$ cat src/rtl/seg7_pkg.sv
//============================================================================
// Module  : seg7_pkg
// Brief   : Shared types and constants for the 4-digit 7-segment scan block.
// Revision: 1.0 - initial release
//============================================================================
`default_nettype none

package seg7_pkg;

  localparam int NUM_DIGITS = 4;

  typedef logic [1:0] digit_sel_t;

  typedef enum logic [1:0] {
    OFF  = 2'd0,
    DEAD = 2'd1,
    ON   = 2'd2
  } scan_state_t;

  localparam logic [NUM_DIGITS-1:0] ANODE_ALL_OFF = 4'b1111;

endpackage

`default_nettype wire

$ cat src/rtl/seg7_prescaler.sv
//============================================================================
// Module  : seg7_prescaler
// Brief   : Digit-period phase counter, 0..DIV-1, with terminal-count flag
//           and synchronous clear.
// Revision: 1.0 - initial release
//============================================================================
`default_nettype none

module seg7_prescaler #(
  parameter int DIV   = 50000,
  parameter int CNT_W = 16
) (
  input  logic             i_clk,
  input  logic             i_rst,
  input  logic             i_clr,
  output logic [CNT_W-1:0] o_cnt,
  output logic             o_tc
);

  localparam logic [CNT_W-1:0] C_LAST = CNT_W'(DIV - 1);

  logic [CNT_W-1:0] r_cnt;
  logic             w_tc;

  assign w_tc  = (r_cnt == C_LAST);
  assign o_cnt = r_cnt;
  assign o_tc  = w_tc;

  // Count up through the digit period; wrap at the terminal count, clear on demand.
  always_ff @(posedge i_clk or posedge i_rst) begin
    if (i_rst) begin
      r_cnt <= '0;
    end else if (i_clr || w_tc) begin
      r_cnt <= '0;
    end else begin
      r_cnt <= r_cnt + 1'b1;
    end
  end

endmodule

`default_nettype wire

$ cat src/rtl/seg7_scan_ctrl.sv
//============================================================================
// Module  : seg7_scan_ctrl
// Brief   : Time-multiplexing scan controller for a 4-digit 7-segment display.
//           Drives the segment-mux select, active-low anodes with dead time
//           between digits, per-digit blanking and a slot-start tick.
//           Optional macro SEG7_SCAN_DIM_EN adds i_bright[3:0] PWM dimming.
// Revision: 1.0 - initial release
//============================================================================
`default_nettype none

module seg7_scan_ctrl
  import seg7_pkg::*;
#(
  parameter int DIV         = 50000,
  parameter int DEAD_CYCLES = 4
) (
  input  logic                  i_clk,
  input  logic                  i_rst,
  input  logic                  i_en,
  input  logic [NUM_DIGITS-1:0] i_blank_mask,
`ifdef SEG7_SCAN_DIM_EN
  input  logic [3:0]            i_bright,
`endif
  output logic [1:0]            o_ctrl,
  output logic [NUM_DIGITS-1:0] o_anode_n,
  output logic                  o_tick
);

  localparam int CNT_W = (DIV > 1) ? $clog2(DIV) : 1;
  // Last DEAD cycle; unused when there is no dead time.
  localparam logic [CNT_W-1:0] C_DEAD_LAST =
    (DEAD_CYCLES == 0) ? '0 : CNT_W'(DEAD_CYCLES - 1);

  scan_state_t           r_state;
  scan_state_t           w_state_nxt;
  digit_sel_t            r_ctrl;
  digit_sel_t            w_ctrl_nxt;
  logic [NUM_DIGITS-1:0] r_anode_n;
  logic [NUM_DIGITS-1:0] w_anode_nxt;
  logic                  r_tick;
  logic                  w_tick_nxt;
  logic [CNT_W-1:0]      w_cnt;
  logic                  w_tc;
  logic                  w_clr;
  logic                  w_lit;

  // Counter is held at zero while off and cleared on any disable.
  assign w_clr = ~i_en | (r_state == OFF);

  seg7_prescaler #(
    .DIV   (DIV),
    .CNT_W (CNT_W)
  ) u_prescaler (
    .i_clk (i_clk),
    .i_rst (i_rst),
    .i_clr (w_clr),
    .o_cnt (w_cnt),
    .o_tc  (w_tc)
  );

`ifdef SEG7_SCAN_DIM_EN
  localparam int W_W = CNT_W + 5;

  logic [3:0]       r_bright;
  logic [3:0]       w_bright;
  logic             w_latch;
  logic [CNT_W-1:0] w_cnt_nxt;
  logic [W_W-1:0]   w_width;

  // A slot starts on the OFF exit or on the advancing terminal cycle.
  assign w_latch   = i_en & ((r_state == OFF) | ((r_state == ON) & w_tc));
  // Brightness in force for the upcoming cycle, including the slot's first one.
  assign w_bright  = w_latch ? i_bright : r_bright;
  assign w_cnt_nxt = (w_clr || w_tc) ? '0 : w_cnt + 1'b1;
  assign w_width   = (W_W'(DIV - DEAD_CYCLES) * (W_W'(w_bright) + W_W'(1))) >> 4;
  assign w_lit     = (W_W'(w_cnt_nxt) - W_W'(DEAD_CYCLES)) < w_width;

  // Hold brightness constant for the whole slot.
  always_ff @(posedge i_clk or posedge i_rst) begin
    if (i_rst) begin
      r_bright <= 4'hF;
    end else if (w_latch) begin
      r_bright <= i_bright;
    end
  end
`else
  assign w_lit = 1'b1;
`endif

  // Next-state, digit advance and tick generation.
  always_comb begin
    w_state_nxt = r_state;
    w_ctrl_nxt  = r_ctrl;
    w_tick_nxt  = 1'b0;
    if (!i_en) begin
      w_state_nxt = OFF;
    end else begin
      case (r_state)
        OFF: begin
          if (DEAD_CYCLES == 0) w_state_nxt = ON;
          else                  w_state_nxt = DEAD;
        end
        DEAD: begin
          if (w_cnt == C_DEAD_LAST) w_state_nxt = ON;
        end
        ON: begin
          if (w_tc) begin
            w_ctrl_nxt = r_ctrl + 2'd1;
            w_tick_nxt = 1'b1;
            if (DEAD_CYCLES == 0) w_state_nxt = ON;
            else                  w_state_nxt = DEAD;
          end
        end
        default: w_state_nxt = OFF;
      endcase
    end
  end

  // Anode decode from next state so the anodes line up with the state register.
  always_comb begin
    w_anode_nxt = ANODE_ALL_OFF;
    if ((w_state_nxt == ON) && !i_blank_mask[w_ctrl_nxt] && w_lit) begin
      w_anode_nxt[w_ctrl_nxt] = 1'b0;
    end
  end

  // State and registered outputs.
  always_ff @(posedge i_clk or posedge i_rst) begin
    if (i_rst) begin
      r_state   <= OFF;
      r_ctrl    <= '0;
      r_anode_n <= ANODE_ALL_OFF;
      r_tick    <= 1'b0;
    end else begin
      r_state   <= w_state_nxt;
      r_ctrl    <= w_ctrl_nxt;
      r_anode_n <= w_anode_nxt;
      r_tick    <= w_tick_nxt;
    end
  end

  assign o_ctrl    = r_ctrl;
  assign o_anode_n = r_anode_n;
  assign o_tick    = r_tick;

endmodule

`default_nettype wire
$ cat config.mk
export PLATFORM = asap7
export DESIGN_NAME = seg7_scan_ctrl
export DESIGN_NICKNAME = d
export VERILOG_FILES = /design/src/rtl/seg7_pkg.sv /design/src/rtl/seg7_prescaler.sv /design/src/rtl/seg7_scan_ctrl.sv
export SDC_FILE = /design/constraint.sdc
export NUM_CORES = 1
export LEC_CHECK = 0
export ABC_AREA = 1
export ABC_CLOCK_PERIOD_IN_PS = 230
export BUFFER_PORTS_ARGS = -buffer_cell BUFx2_ASAP7_75t_R
export CORE_AREA = 1.2 1.2 9.4 9.6
export CORNER = BC
export DETAILED_ROUTE_END_ITERATION = 10
export DIE_AREA = 0 0 10.6 10.8
export PLACE_DENSITY = 0.57
export RECOVER_POWER = 50
export SLEW_MARGIN = 20
export SYNTH_ARGS = -nofsm -noshare
export SYNTH_HDL_FRONTEND = slang
export SYNTH_SLANG_ARGS = --single-unit
$ cat constraint.sdc
# times in ps, capacitances in fF
create_clock -name i_clk -period 230 [get_ports i_clk]
set_clock_uncertainty 20 [all_clocks]
set_input_delay 46 -clock i_clk [delete_from_list [all_inputs] [get_ports i_clk]]
set_output_delay 46 -clock i_clk [all_outputs]
set_load 5 [all_outputs]
### After elaboration in Yosys (flattened, before gate mapping)

Cells that the tools add are included.

* flip-flop bits (word level): 25
* bits in latches: 0
* RAM bits: 0
* memory bits (read-only): 0
* input bits: 7
* output and inout bits: 7
* word-level logic and storage cells: 38
* memories kept: 0

* $add $sub $neg: 2
* $mul: 0
* div/mod/pow operators: 0
* magnitude comparators: 2
* equality and inequality tests: 5
* shift-type cells: 0
* mux-type cells: 16
* bitwise logic cells: 3
* reduce and logical (&&, ||, !) cells: 5

Operators by type and width (number)
* adder 16 x 1 -> 16 bit, second input constant: 1
* == test 16 bit, second input constant: 1
* == test 16 x 2 -> 1 bit, second input constant: 1
* 2-to-1 mux 16 bit: 1
* 2-to-1 mux 2 bit: 6
* one-hot mux 2 bit (3 select lines): 1
* 2-to-1 mux 1 bit: 5
* == test 2 bit, second input constant: 2
* 2-to-1 mux 4 bit: 1
* inverter 4 bit: 1
* less-than comparator 2 x 3 -> 1 bit, second input constant: 1
* adder 2 x 1 -> 2 bit, second input constant: 1
* binary-select mux 1 bit (select 2 bit): 1
* demux 1 bit (select 2 bit): 1
* == test 2 x 1 -> 1 bit, second input constant: 1
* >= comparator 2 x 1 -> 1 bit, second input constant: 1
* logical AND 1 bit: 2
* zero test 2 bit: 1
* zero test 1 bit: 1
* logical OR 1 bit: 1
* inverter 1 bit: 1
* bitwise OR 1 bit: 1

### Depth between registers and ports, before layout

Gate-level depths: netlist (run 1).

* depth in word-level cells: 10
* mapped depth: 11

### Cells and area by module

A second synthesis (run 1) with hierarchy kept.

* cell total of the unflattened synthesis: 206
* area total of the unflattened synthesis: 27.498 um2

Modules (own cells, without submodules)
* seg7_prescaler: times used 1, cells each 134, area each 17.452 um2, sequential area each 6.065 um2
* seg7_scan_ctrl: times used 1, cells each 72, area each 10.046 um2, sequential area each 3.412 um2

### Worst setup path after synthesis (run 1)

Ideal clock, no wire load.

* kind: register to register
* start point: reg u_prescaler.r_cnt[0], in the netlist u_prescaler.o_cnt[0]
* end point: reg u_prescaler.r_cnt[13], in the netlist u_prescaler.o_cnt[13]
* library setup time: 14.8 ps
* data arrival time: 202.6 ps
* slack: -7.4 ps
* stages on the path, launching flop included: 11
* path buffers: 0
* clock period less this slack: 237.4 ps
* cell sequence: DFFASRHQNx1 -> NOR2x2 -> NAND2x2 -> NOR2x2 -> NAND2x2 -> NOR2x2 -> AND2x4 -> NAND2x2 -> NOR2x2 -> INVx2 -> AND3x2

* cells in the longest elaborated chain, start to end: 3
* elaborated cells on any way between the ends: 4
* those cells by class: 1 x add/sub; 1 x eq/ne; 1 x mux; 1 x reduce/logical

Ends and longest elaborated chain
* start, declared: line seg7_prescaler.sv:22 `logic [CNT_W-1:0] r_cnt;`
* start signal, assigned: line seg7_prescaler.sv:36 `r_cnt <= r_cnt + 1'b1;`
* branches (longest 2 deep; another with adder 16 x 1 -> 16 bit)
* 2-to-1 mux 16 bit *: line seg7_prescaler.sv:33 `end else if (i_clr || w_tc) begin`

Mark *: on every way between the ends.

### Final worst setup path (run 1)

Ends and elaborated chain as after synthesis.

==> metrics.txt, run 1 <==
fill count 364; Rel. slew slack 72.7%; synthesis-to-layout area growth 31.2%; Post-Route WL 373 um; Peak VDD IR 3050 uV; drt pass-1 iters 2; nets 254; max_cap viols 0; Final Util 45.5%; transition time of the tightest slew-check pin 87.4 ps; Tmin final 228 ps; PwrDens 7790 nW/um2; clock network latency to the later pin of the worst-skew pair 38 ps; maximum clock path buffer count 2; DRC 0; most frequent cells after synthesis INVx1 (28), NAND2x1 (28), DFFASRHQNx1 (25); Pleak 0.0174 uW; cell row count 30; highest clock rate 4400 MHz; pins over their slew limit 0; Initial DRC Count 71; first-pass GRT wire length 638 um; post-DR vias/cell 5.04; Yosys top cell by area DFFASRHQNx1; largest net degree at the start of global routing 15; layout cell share with drive strength beyond 1 36.2%; CTS sink cnt 25; Hold Fails Final Rpt 0; gr ovfl total 0; status complete, no violations; Final period util 98.9%; # setup viols final 0; Initial Util 34.7%; hpwl dp 300 um; Post-Syn Area 22.9 um2; top-area cell type share of the netlist area 41.4%; clock-pin slew on the worst setup and hold paths 33 ps; Synthesis Warnings 1; CTS tree built; Async SR Flop Fraction 100%; antenna-violating nets left 0; Critical Path RT 238 ps; Synth cell types 24; Max H-tree Level 1; CP Launch Type register; Die H 10.8 um; Die Area 114 um2; synthesis-stage register bit count 25; # port buffers 13; final setup TNS 0 ps; dpl ws -0.283 ps; Primary FF master, synth DFFASRHQNx1; hold crit path type in -> async; CTS Buf Count 3; routed length per placed instance 1.22 um; CP Capture Type register; CP max FO 5; RSZ-0062 raised after global routing yes; GP Congestion 0.537; Clock Tree Root BUFx2; placeable core area 66.0 um2; cells after synthesis 174; final worst slack 2.47 ps; width of the die 10.6 um; via count 1543; vias in the first global route 1489; CP Class reg -> reg; synth top area cells DFFASRHQNx1 (41%), NAND2x1 (11%), NOR2x1 (6.5%); crit path DAT 236 ps; I/O Pins 14; syn avg cell area 0.132 um2; GRT Overall Usage 4.40%; Antenna Cells 0; Seq/Total Area, Yosys 41.4%
[final timing paths]
check	from	to	slack, ps	cells past startpoint
worst max-delay path	u_prescaler.o_cnt[0]$_DFF_PP0_	u_prescaler.o_cnt[13]$_DFF_PP0_	2	11
min in group i_clk	i_en	r_state[0]$_DFF_PP0_	12	3
worst min-delay path	i_rst	r_state[1]$_DFF_PP0_	0.3	2
worst max register to register	u_prescaler.o_cnt[0]$_DFF_PP0_	u_prescaler.o_cnt[13]$_DFF_PP0_	2	11
worst min register to register	u_prescaler.o_cnt[12]$_DFF_PP0_	u_prescaler.o_cnt[12]$_DFF_PP0_	34	2
max in group asynchronous	i_rst	u_prescaler.o_cnt[6]$_DFF_PP0_	126	3
[what timing repair did]
action / in CTS / in global routing
cloned: 0 / 0
pin swaps: 7 / 11
endpoints found under the setup margin: 4 / 14
setup buffers: 7 / 8
resized for setup: 4 / 1
hold buffers: 1 / 0
endpoints found under the hold margin: 1 / 0
[registers in the layout, indices dropped and copies added (netlist names)]
signal and count:
u_prescaler.o_cnt 16, o_anode_n 4, o_ctrl 2, r_state 2, o_tick 1
[routing by layer]
metal	vias to the layer above	wire [um]	global-route usage, %
M4	7	16	0.957
M6	0	0	0
M1	653	-	-
M5	0	9	1.42
M2	841	153	9.48
M3	42	194	9.39
M7	-	0	0
[logic make-up after synthesis]
group	share of synthesized area [%]
compound gates	11.4
buf+inv	7.45
flops	41.4
other cells	0.191
simple gates	39.6
[final cells by class]
class	instances	area, um2	area share, %
Multi-Input combinational cell	114	11.7	39.1
Sequential cell	25	9.48	31.6
Timing Repair Buffer	47	4.07	13.5
Tap cell	60	1.75	5.83
Inverter	31	1.46	4.85
Tie cell	25	1.09	3.64
Clock buffer	4	0.452	1.50
[power breakdown]
part | total (uW) | leakage (uW) | internal (uW) | switching [uW]
logic | 30.8 | 0.0144 | 11.8 | 18.9
clock network | 98.5 | 0.000359 | 47.5 | 51.1
registers | 105 | 0.00264 | 102 | 2.37
total | 234 | 0.0174 | 161 | 72.4
[worst max-delay path, stage by stage (launching register included)]
cell and delay [ps]:
DFFASRHQNx1 55, NOR2x2 14, NAND2x2 11, BUFx6f 15
NOR2x2 9, NAND2x2 9, NOR2x2 10, AND2x4 17
NAND2x2 10, BUFx6f 16, OAI21x1 9, AND3x2 20
[metrics by stage]
stage / instances / area (um2) / total power, uW / hold slack (ps)
after detailed placement: 286 / 28.1 / 138 / 31.5
after global placement: 286 / 28.1 / 138 / 30.7
final: 306 / 30.0 / 234 / 0.253
after floorplan: 198 / 23.9 / 130 / 27.5
after CTS: 298 / 29.3 / 236 / 2.62
after global routing: 306 / 30.0 / 243 / -0.0229
[cell usage in the layout (no fill, tap or decap)]
master,count
DFFASRHQNx1,25
AND4x1,2
AOI211x1,1
NAND2x2,5
OA21x2,3
AND3x2,2
BUFx6f,3
AND3x1,13
BUFx2,18
INVx2,5
AOI21x1,6
NOR2x2,8
INVx3,1
AND2x2,9
OA211x2,1
NAND3x1,4
AO21x1,3
AND2x4,1
TIEHIx1,25
BUFx12,1
OAI21x1,9
BUFx3,29
OR2x2,3
NAND2x1,28
NOR2x1,16
INVx1,25
No activity file was read; power rests on OpenSTA's default activity.
==> inputs of run 2 (changes only) <==
Settings changed: CELL_PAD_IN_SITES_DETAIL_PLACEMENT set to 1, CELL_PAD_IN_SITES_GLOBAL_PLACEMENT set to 1, GPL_ROUTABILITY_DRIVEN set to 0, PLACE_DENSITY 0.57 to 0.67.
==> metrics.txt, run 2 (synthesis gave the netlist of run 1 again) <==
status complete, no violations (unchanged); WHS Path Cells 3; nets 261 (was 254); CP Launch Type register (unchanged); Max H-tree Level 1 (unchanged); CP max FO 5 (unchanged); worst reg2reg path depth 11 (unchanged); RSZ-0062 raised after global routing yes (unchanged); commonest non-fill, non-tap cell in the layout BUFx3 (unchanged); transition time of the tightest slew-check pin 84.4 ps (was 87.4 ps); CTS tree built (unchanged); most frequent CP cell NOR2x2; Logic pwr share 14.3% (was 13.2%); Antenna Cells 0 (unchanged); hold crit path type in -> reg (was in -> async); post-route cell area 30.6 um2 (was 30.0 um2); crit path DAT 237 ps (was 236 ps); r2r setup slk 0.9 ps (was 2 ps); # setup viols final 0 (unchanged); Worst path max stage delay 54 ps (was 55 ps); internal power 164 uW (was 161 uW); CP bufs+invs 2 (unchanged); M2 Usage GRT 10.3% (was 9.48%); M3 WL 222 um (was 194 um); Tmin final 229 ps (was 228 ps); hpwl dp 324 um (was 300 um); Sw Ratio 31.5% (was 30.9%); cell row count 30 (unchanged); reg2reg end u_prescaler.o_cnt[14]$_DFF_PP0_ (was u_prescaler.o_cnt[13]$_DFF_PP0_); grt peak-use layer M3 (was M2); final total power 239 uW (was 234 uW); CP Class reg -> reg (unchanged); CP Depth 11 (unchanged); Psw 75.2 uW (was 72.4 uW); Final Non-Filler Cells 313 (was 306); Critical Path RT 238 ps (about the same); Initial Util 34.7% (unchanged); WHS Endpoint r_state[0]$_DFF_PP0_; Rel. slew slack 73.6% (was 72.7%); first-pass GRT wire length 703 um (was 638 um); via count 1609 (was 1543); fill count 474 (was 364); Post-Route WL 421 um (was 373 um); Die Area 114 um2 (unchanged); clock network latency to the later pin of the worst-skew pair 38 ps (about the same); GR Util M3 10.6% (was 9.39%); M4 Use GR 0.744% (was 0.957%); Multi-input gate area 11.7 um2 (about the same); post-DR vias/cell 5.14 (was 5.04); routed length per placed instance 1.35 um (was 1.22 um); gr ovfl total 0 (unchanged); CP top delay family simple AND/OR/NAND/NOR gates (unchanged); DRC 0 (unchanged); Clk network pwr share 42.2% (was 42.1%); synthesis-to-layout area growth 33.6% (was 31.2%); CTS Buf Count 3 (unchanged); placeable core area 66.0 um2 (unchanged); drt pass-1 iters 2 (unchanged); vias in the first global route 1572 (was 1489); CTS sink cnt 25 (unchanged); r2r startpoint u_prescaler.o_cnt[0]$_DFF_PP0_ (unchanged); DP Area 28.3 um2 (was 28.1 um2); slowest CP cell DFFASRHQNx1 (unchanged); Pleak 0.0181 uW (was 0.0174 uW); most frequent cells in the layout BUFx3 (35), INVx1 (27), NAND2x1 (27), DFFASRHQNx1 (25), TIEHIx1 (25) (was BUFx3 (29), NAND2x1 (28), INVx1 (25), DFFASRHQNx1 (25), TIEHIx1 (25)); layout cell share with drive strength beyond 1 36.8% (was 36.2%); Die H 10.8 um (unchanged); I/O Pins 14 (unchanged); highest clock rate 4360 MHz (was 4400 MHz); Final period util 99.6% (was 98.9%); Peak VDD IR 2010 uV (was 3050 uV); clock-pin slew on the worst setup and hold paths 34 ps (was 33 ps); GRT Overall Usage 4.83% (was 4.40%); worst hold start i_en; width of the die 10.6 um (unchanged); Clock Tree Root BUFx2 (unchanged); max_cap viols 0 (unchanged); CP Capture Type register (unchanged); antenna-violating nets left 0 (unchanged); max reg flops 16 (unchanged); Initial DRC Count 17 (was 71); critical path cell sequence NOR2x2 -> NAND2x2 -> BUFx6f -> NOR2x2 -> NAND2x2 -> NOR2x2 -> AND2x4 -> NAND2x2 -> NOR2x2 -> BUFx3 -> AOI21x1 (was NOR2x2 -> NAND2x2 -> BUFx6f -> NOR2x2 -> NAND2x2 -> NOR2x2 -> AND2x4 -> NAND2x2 -> BUFx6f -> OAI21x1 -> AND3x2); M2 WL 171 um (was 153 um); DR WL M4 15 um (was 16 um); Hold Fails Final Rpt 0 (unchanged); FF+latch area 9.48 um2 (unchanged); dpl cells 290 (was 286); maximum clock path buffer count 2 (unchanged); PwrDens 7800 nW/um2 (was 7790 nW/um2); largest net degree at the start of global routing 15 (unchanged); pins over their slew limit 0 (unchanged); sequential power share 43.6% (was 44.7%); # port buffers 13 (unchanged)
-- run 2: cell count changes in the layout (fill, tap and decap cells not counted), sizes merged --
cell	delta
BUF	+7
-- run 2: worst max-delay path by stage --
stage | slack (ps) | end | from
6_report | 0.9 | u_prescaler.o_cnt[14]$_DFF_PP0_ | u_prescaler.o_cnt[0]$_DFF_PP0_
5_1_grt | -9 | o_anode_n[3]$_DFF_PP1_ | u_prescaler.o_cnt[1]$_DFF_PP0_
4_1_cts | -2 | o_anode_n[2]$_DFF_PP1_ | u_prescaler.o_cnt[12]$_DFF_PP0_
3_5_place_dp | -0.3 | o_anode_n[1]$_DFF_PP1_ | u_prescaler.o_cnt[8]$_DFF_PP0_
3_3_place_gp | 0.4 | o_anode_n[1]$_DFF_PP1_ | u_prescaler.o_cnt[8]$_DFF_PP0_
2_1_floorplan | -7 | u_prescaler.o_cnt[13]$_DFF_PP0_ | u_prescaler.o_cnt[2]$_DFF_PP0_
-- run 2: per-stage QoR --
stage / setup WS (ps) / setup TNS (ps) / hold WS (ps) / util (%)
after floorplan: -7.00 / -9.70 / 27.5 / -
after global placement: 0.408 / 0 / 29.8 / 42.9
after detailed placement: -0.327 / -0.953 / 30.7 / 42.9
after CTS: -2.25 / -2.62 / 10.5 / 45.4
after global routing: -9.12 / -55.7 / 9.90 / 46.3
final: 0.905 / 0 / 11.6 / 46.3
-- run 2: per-layer routing --
| layer | vias to the layer above | part of all wire [%] |
|---|---|---|
| M7 | - | 0 |
| M1 | 667 | - |
| M6 | 0 | 0 |
| M4 | 8 | 3.6 |
| M3 | 40 | 53 |
| M2 | 894 | 41 |
| M5 | 0 | 2.9 |
-- run 2: repair_timing --
| item | in CTS | in global routing |
|---|---|---|
| hold buffers | 2 | 0 |
| hold endpoints to repair | 3 | 0 |
| resized for setup | 4 | 0 |
| pin swaps | 17 | 5 |
| setup buffers | 10 | 7 |
| setup endpoints to repair | 4 | 10 |
-- run 2: cell type report --
type,count,area share (%)
Tie cell,25,3.57
Clock buffer,4,1.48
Timing Repair Buffer,54,15.3
Sequential cell,25,31.0
Multi-Input combinational cell,114,38.3
Inverter,31,4.67
Tap cell,60,5.72
-- run 2: power by group through the flow --
stage | Sequential [uW] | Clock [uW] | Combinational [uW]
2_1_floorplan | 108 | 0 | 22.6
3_3_place_gp | 107 | 0 | 31.5
3_5_place_dp | 107 | 0 | 31.6
4_1_cts | 104 | 103 | 32.6
5_1_grt | 104 | 107 | 36.3
6_report | 104 | 101 | 34.0
-- run 2: worst min-delay path, delay by kind of cell --
kind                   cells  cell delay (ps)
buffers and inverters      2               25
and+or+nand+nor            1               14
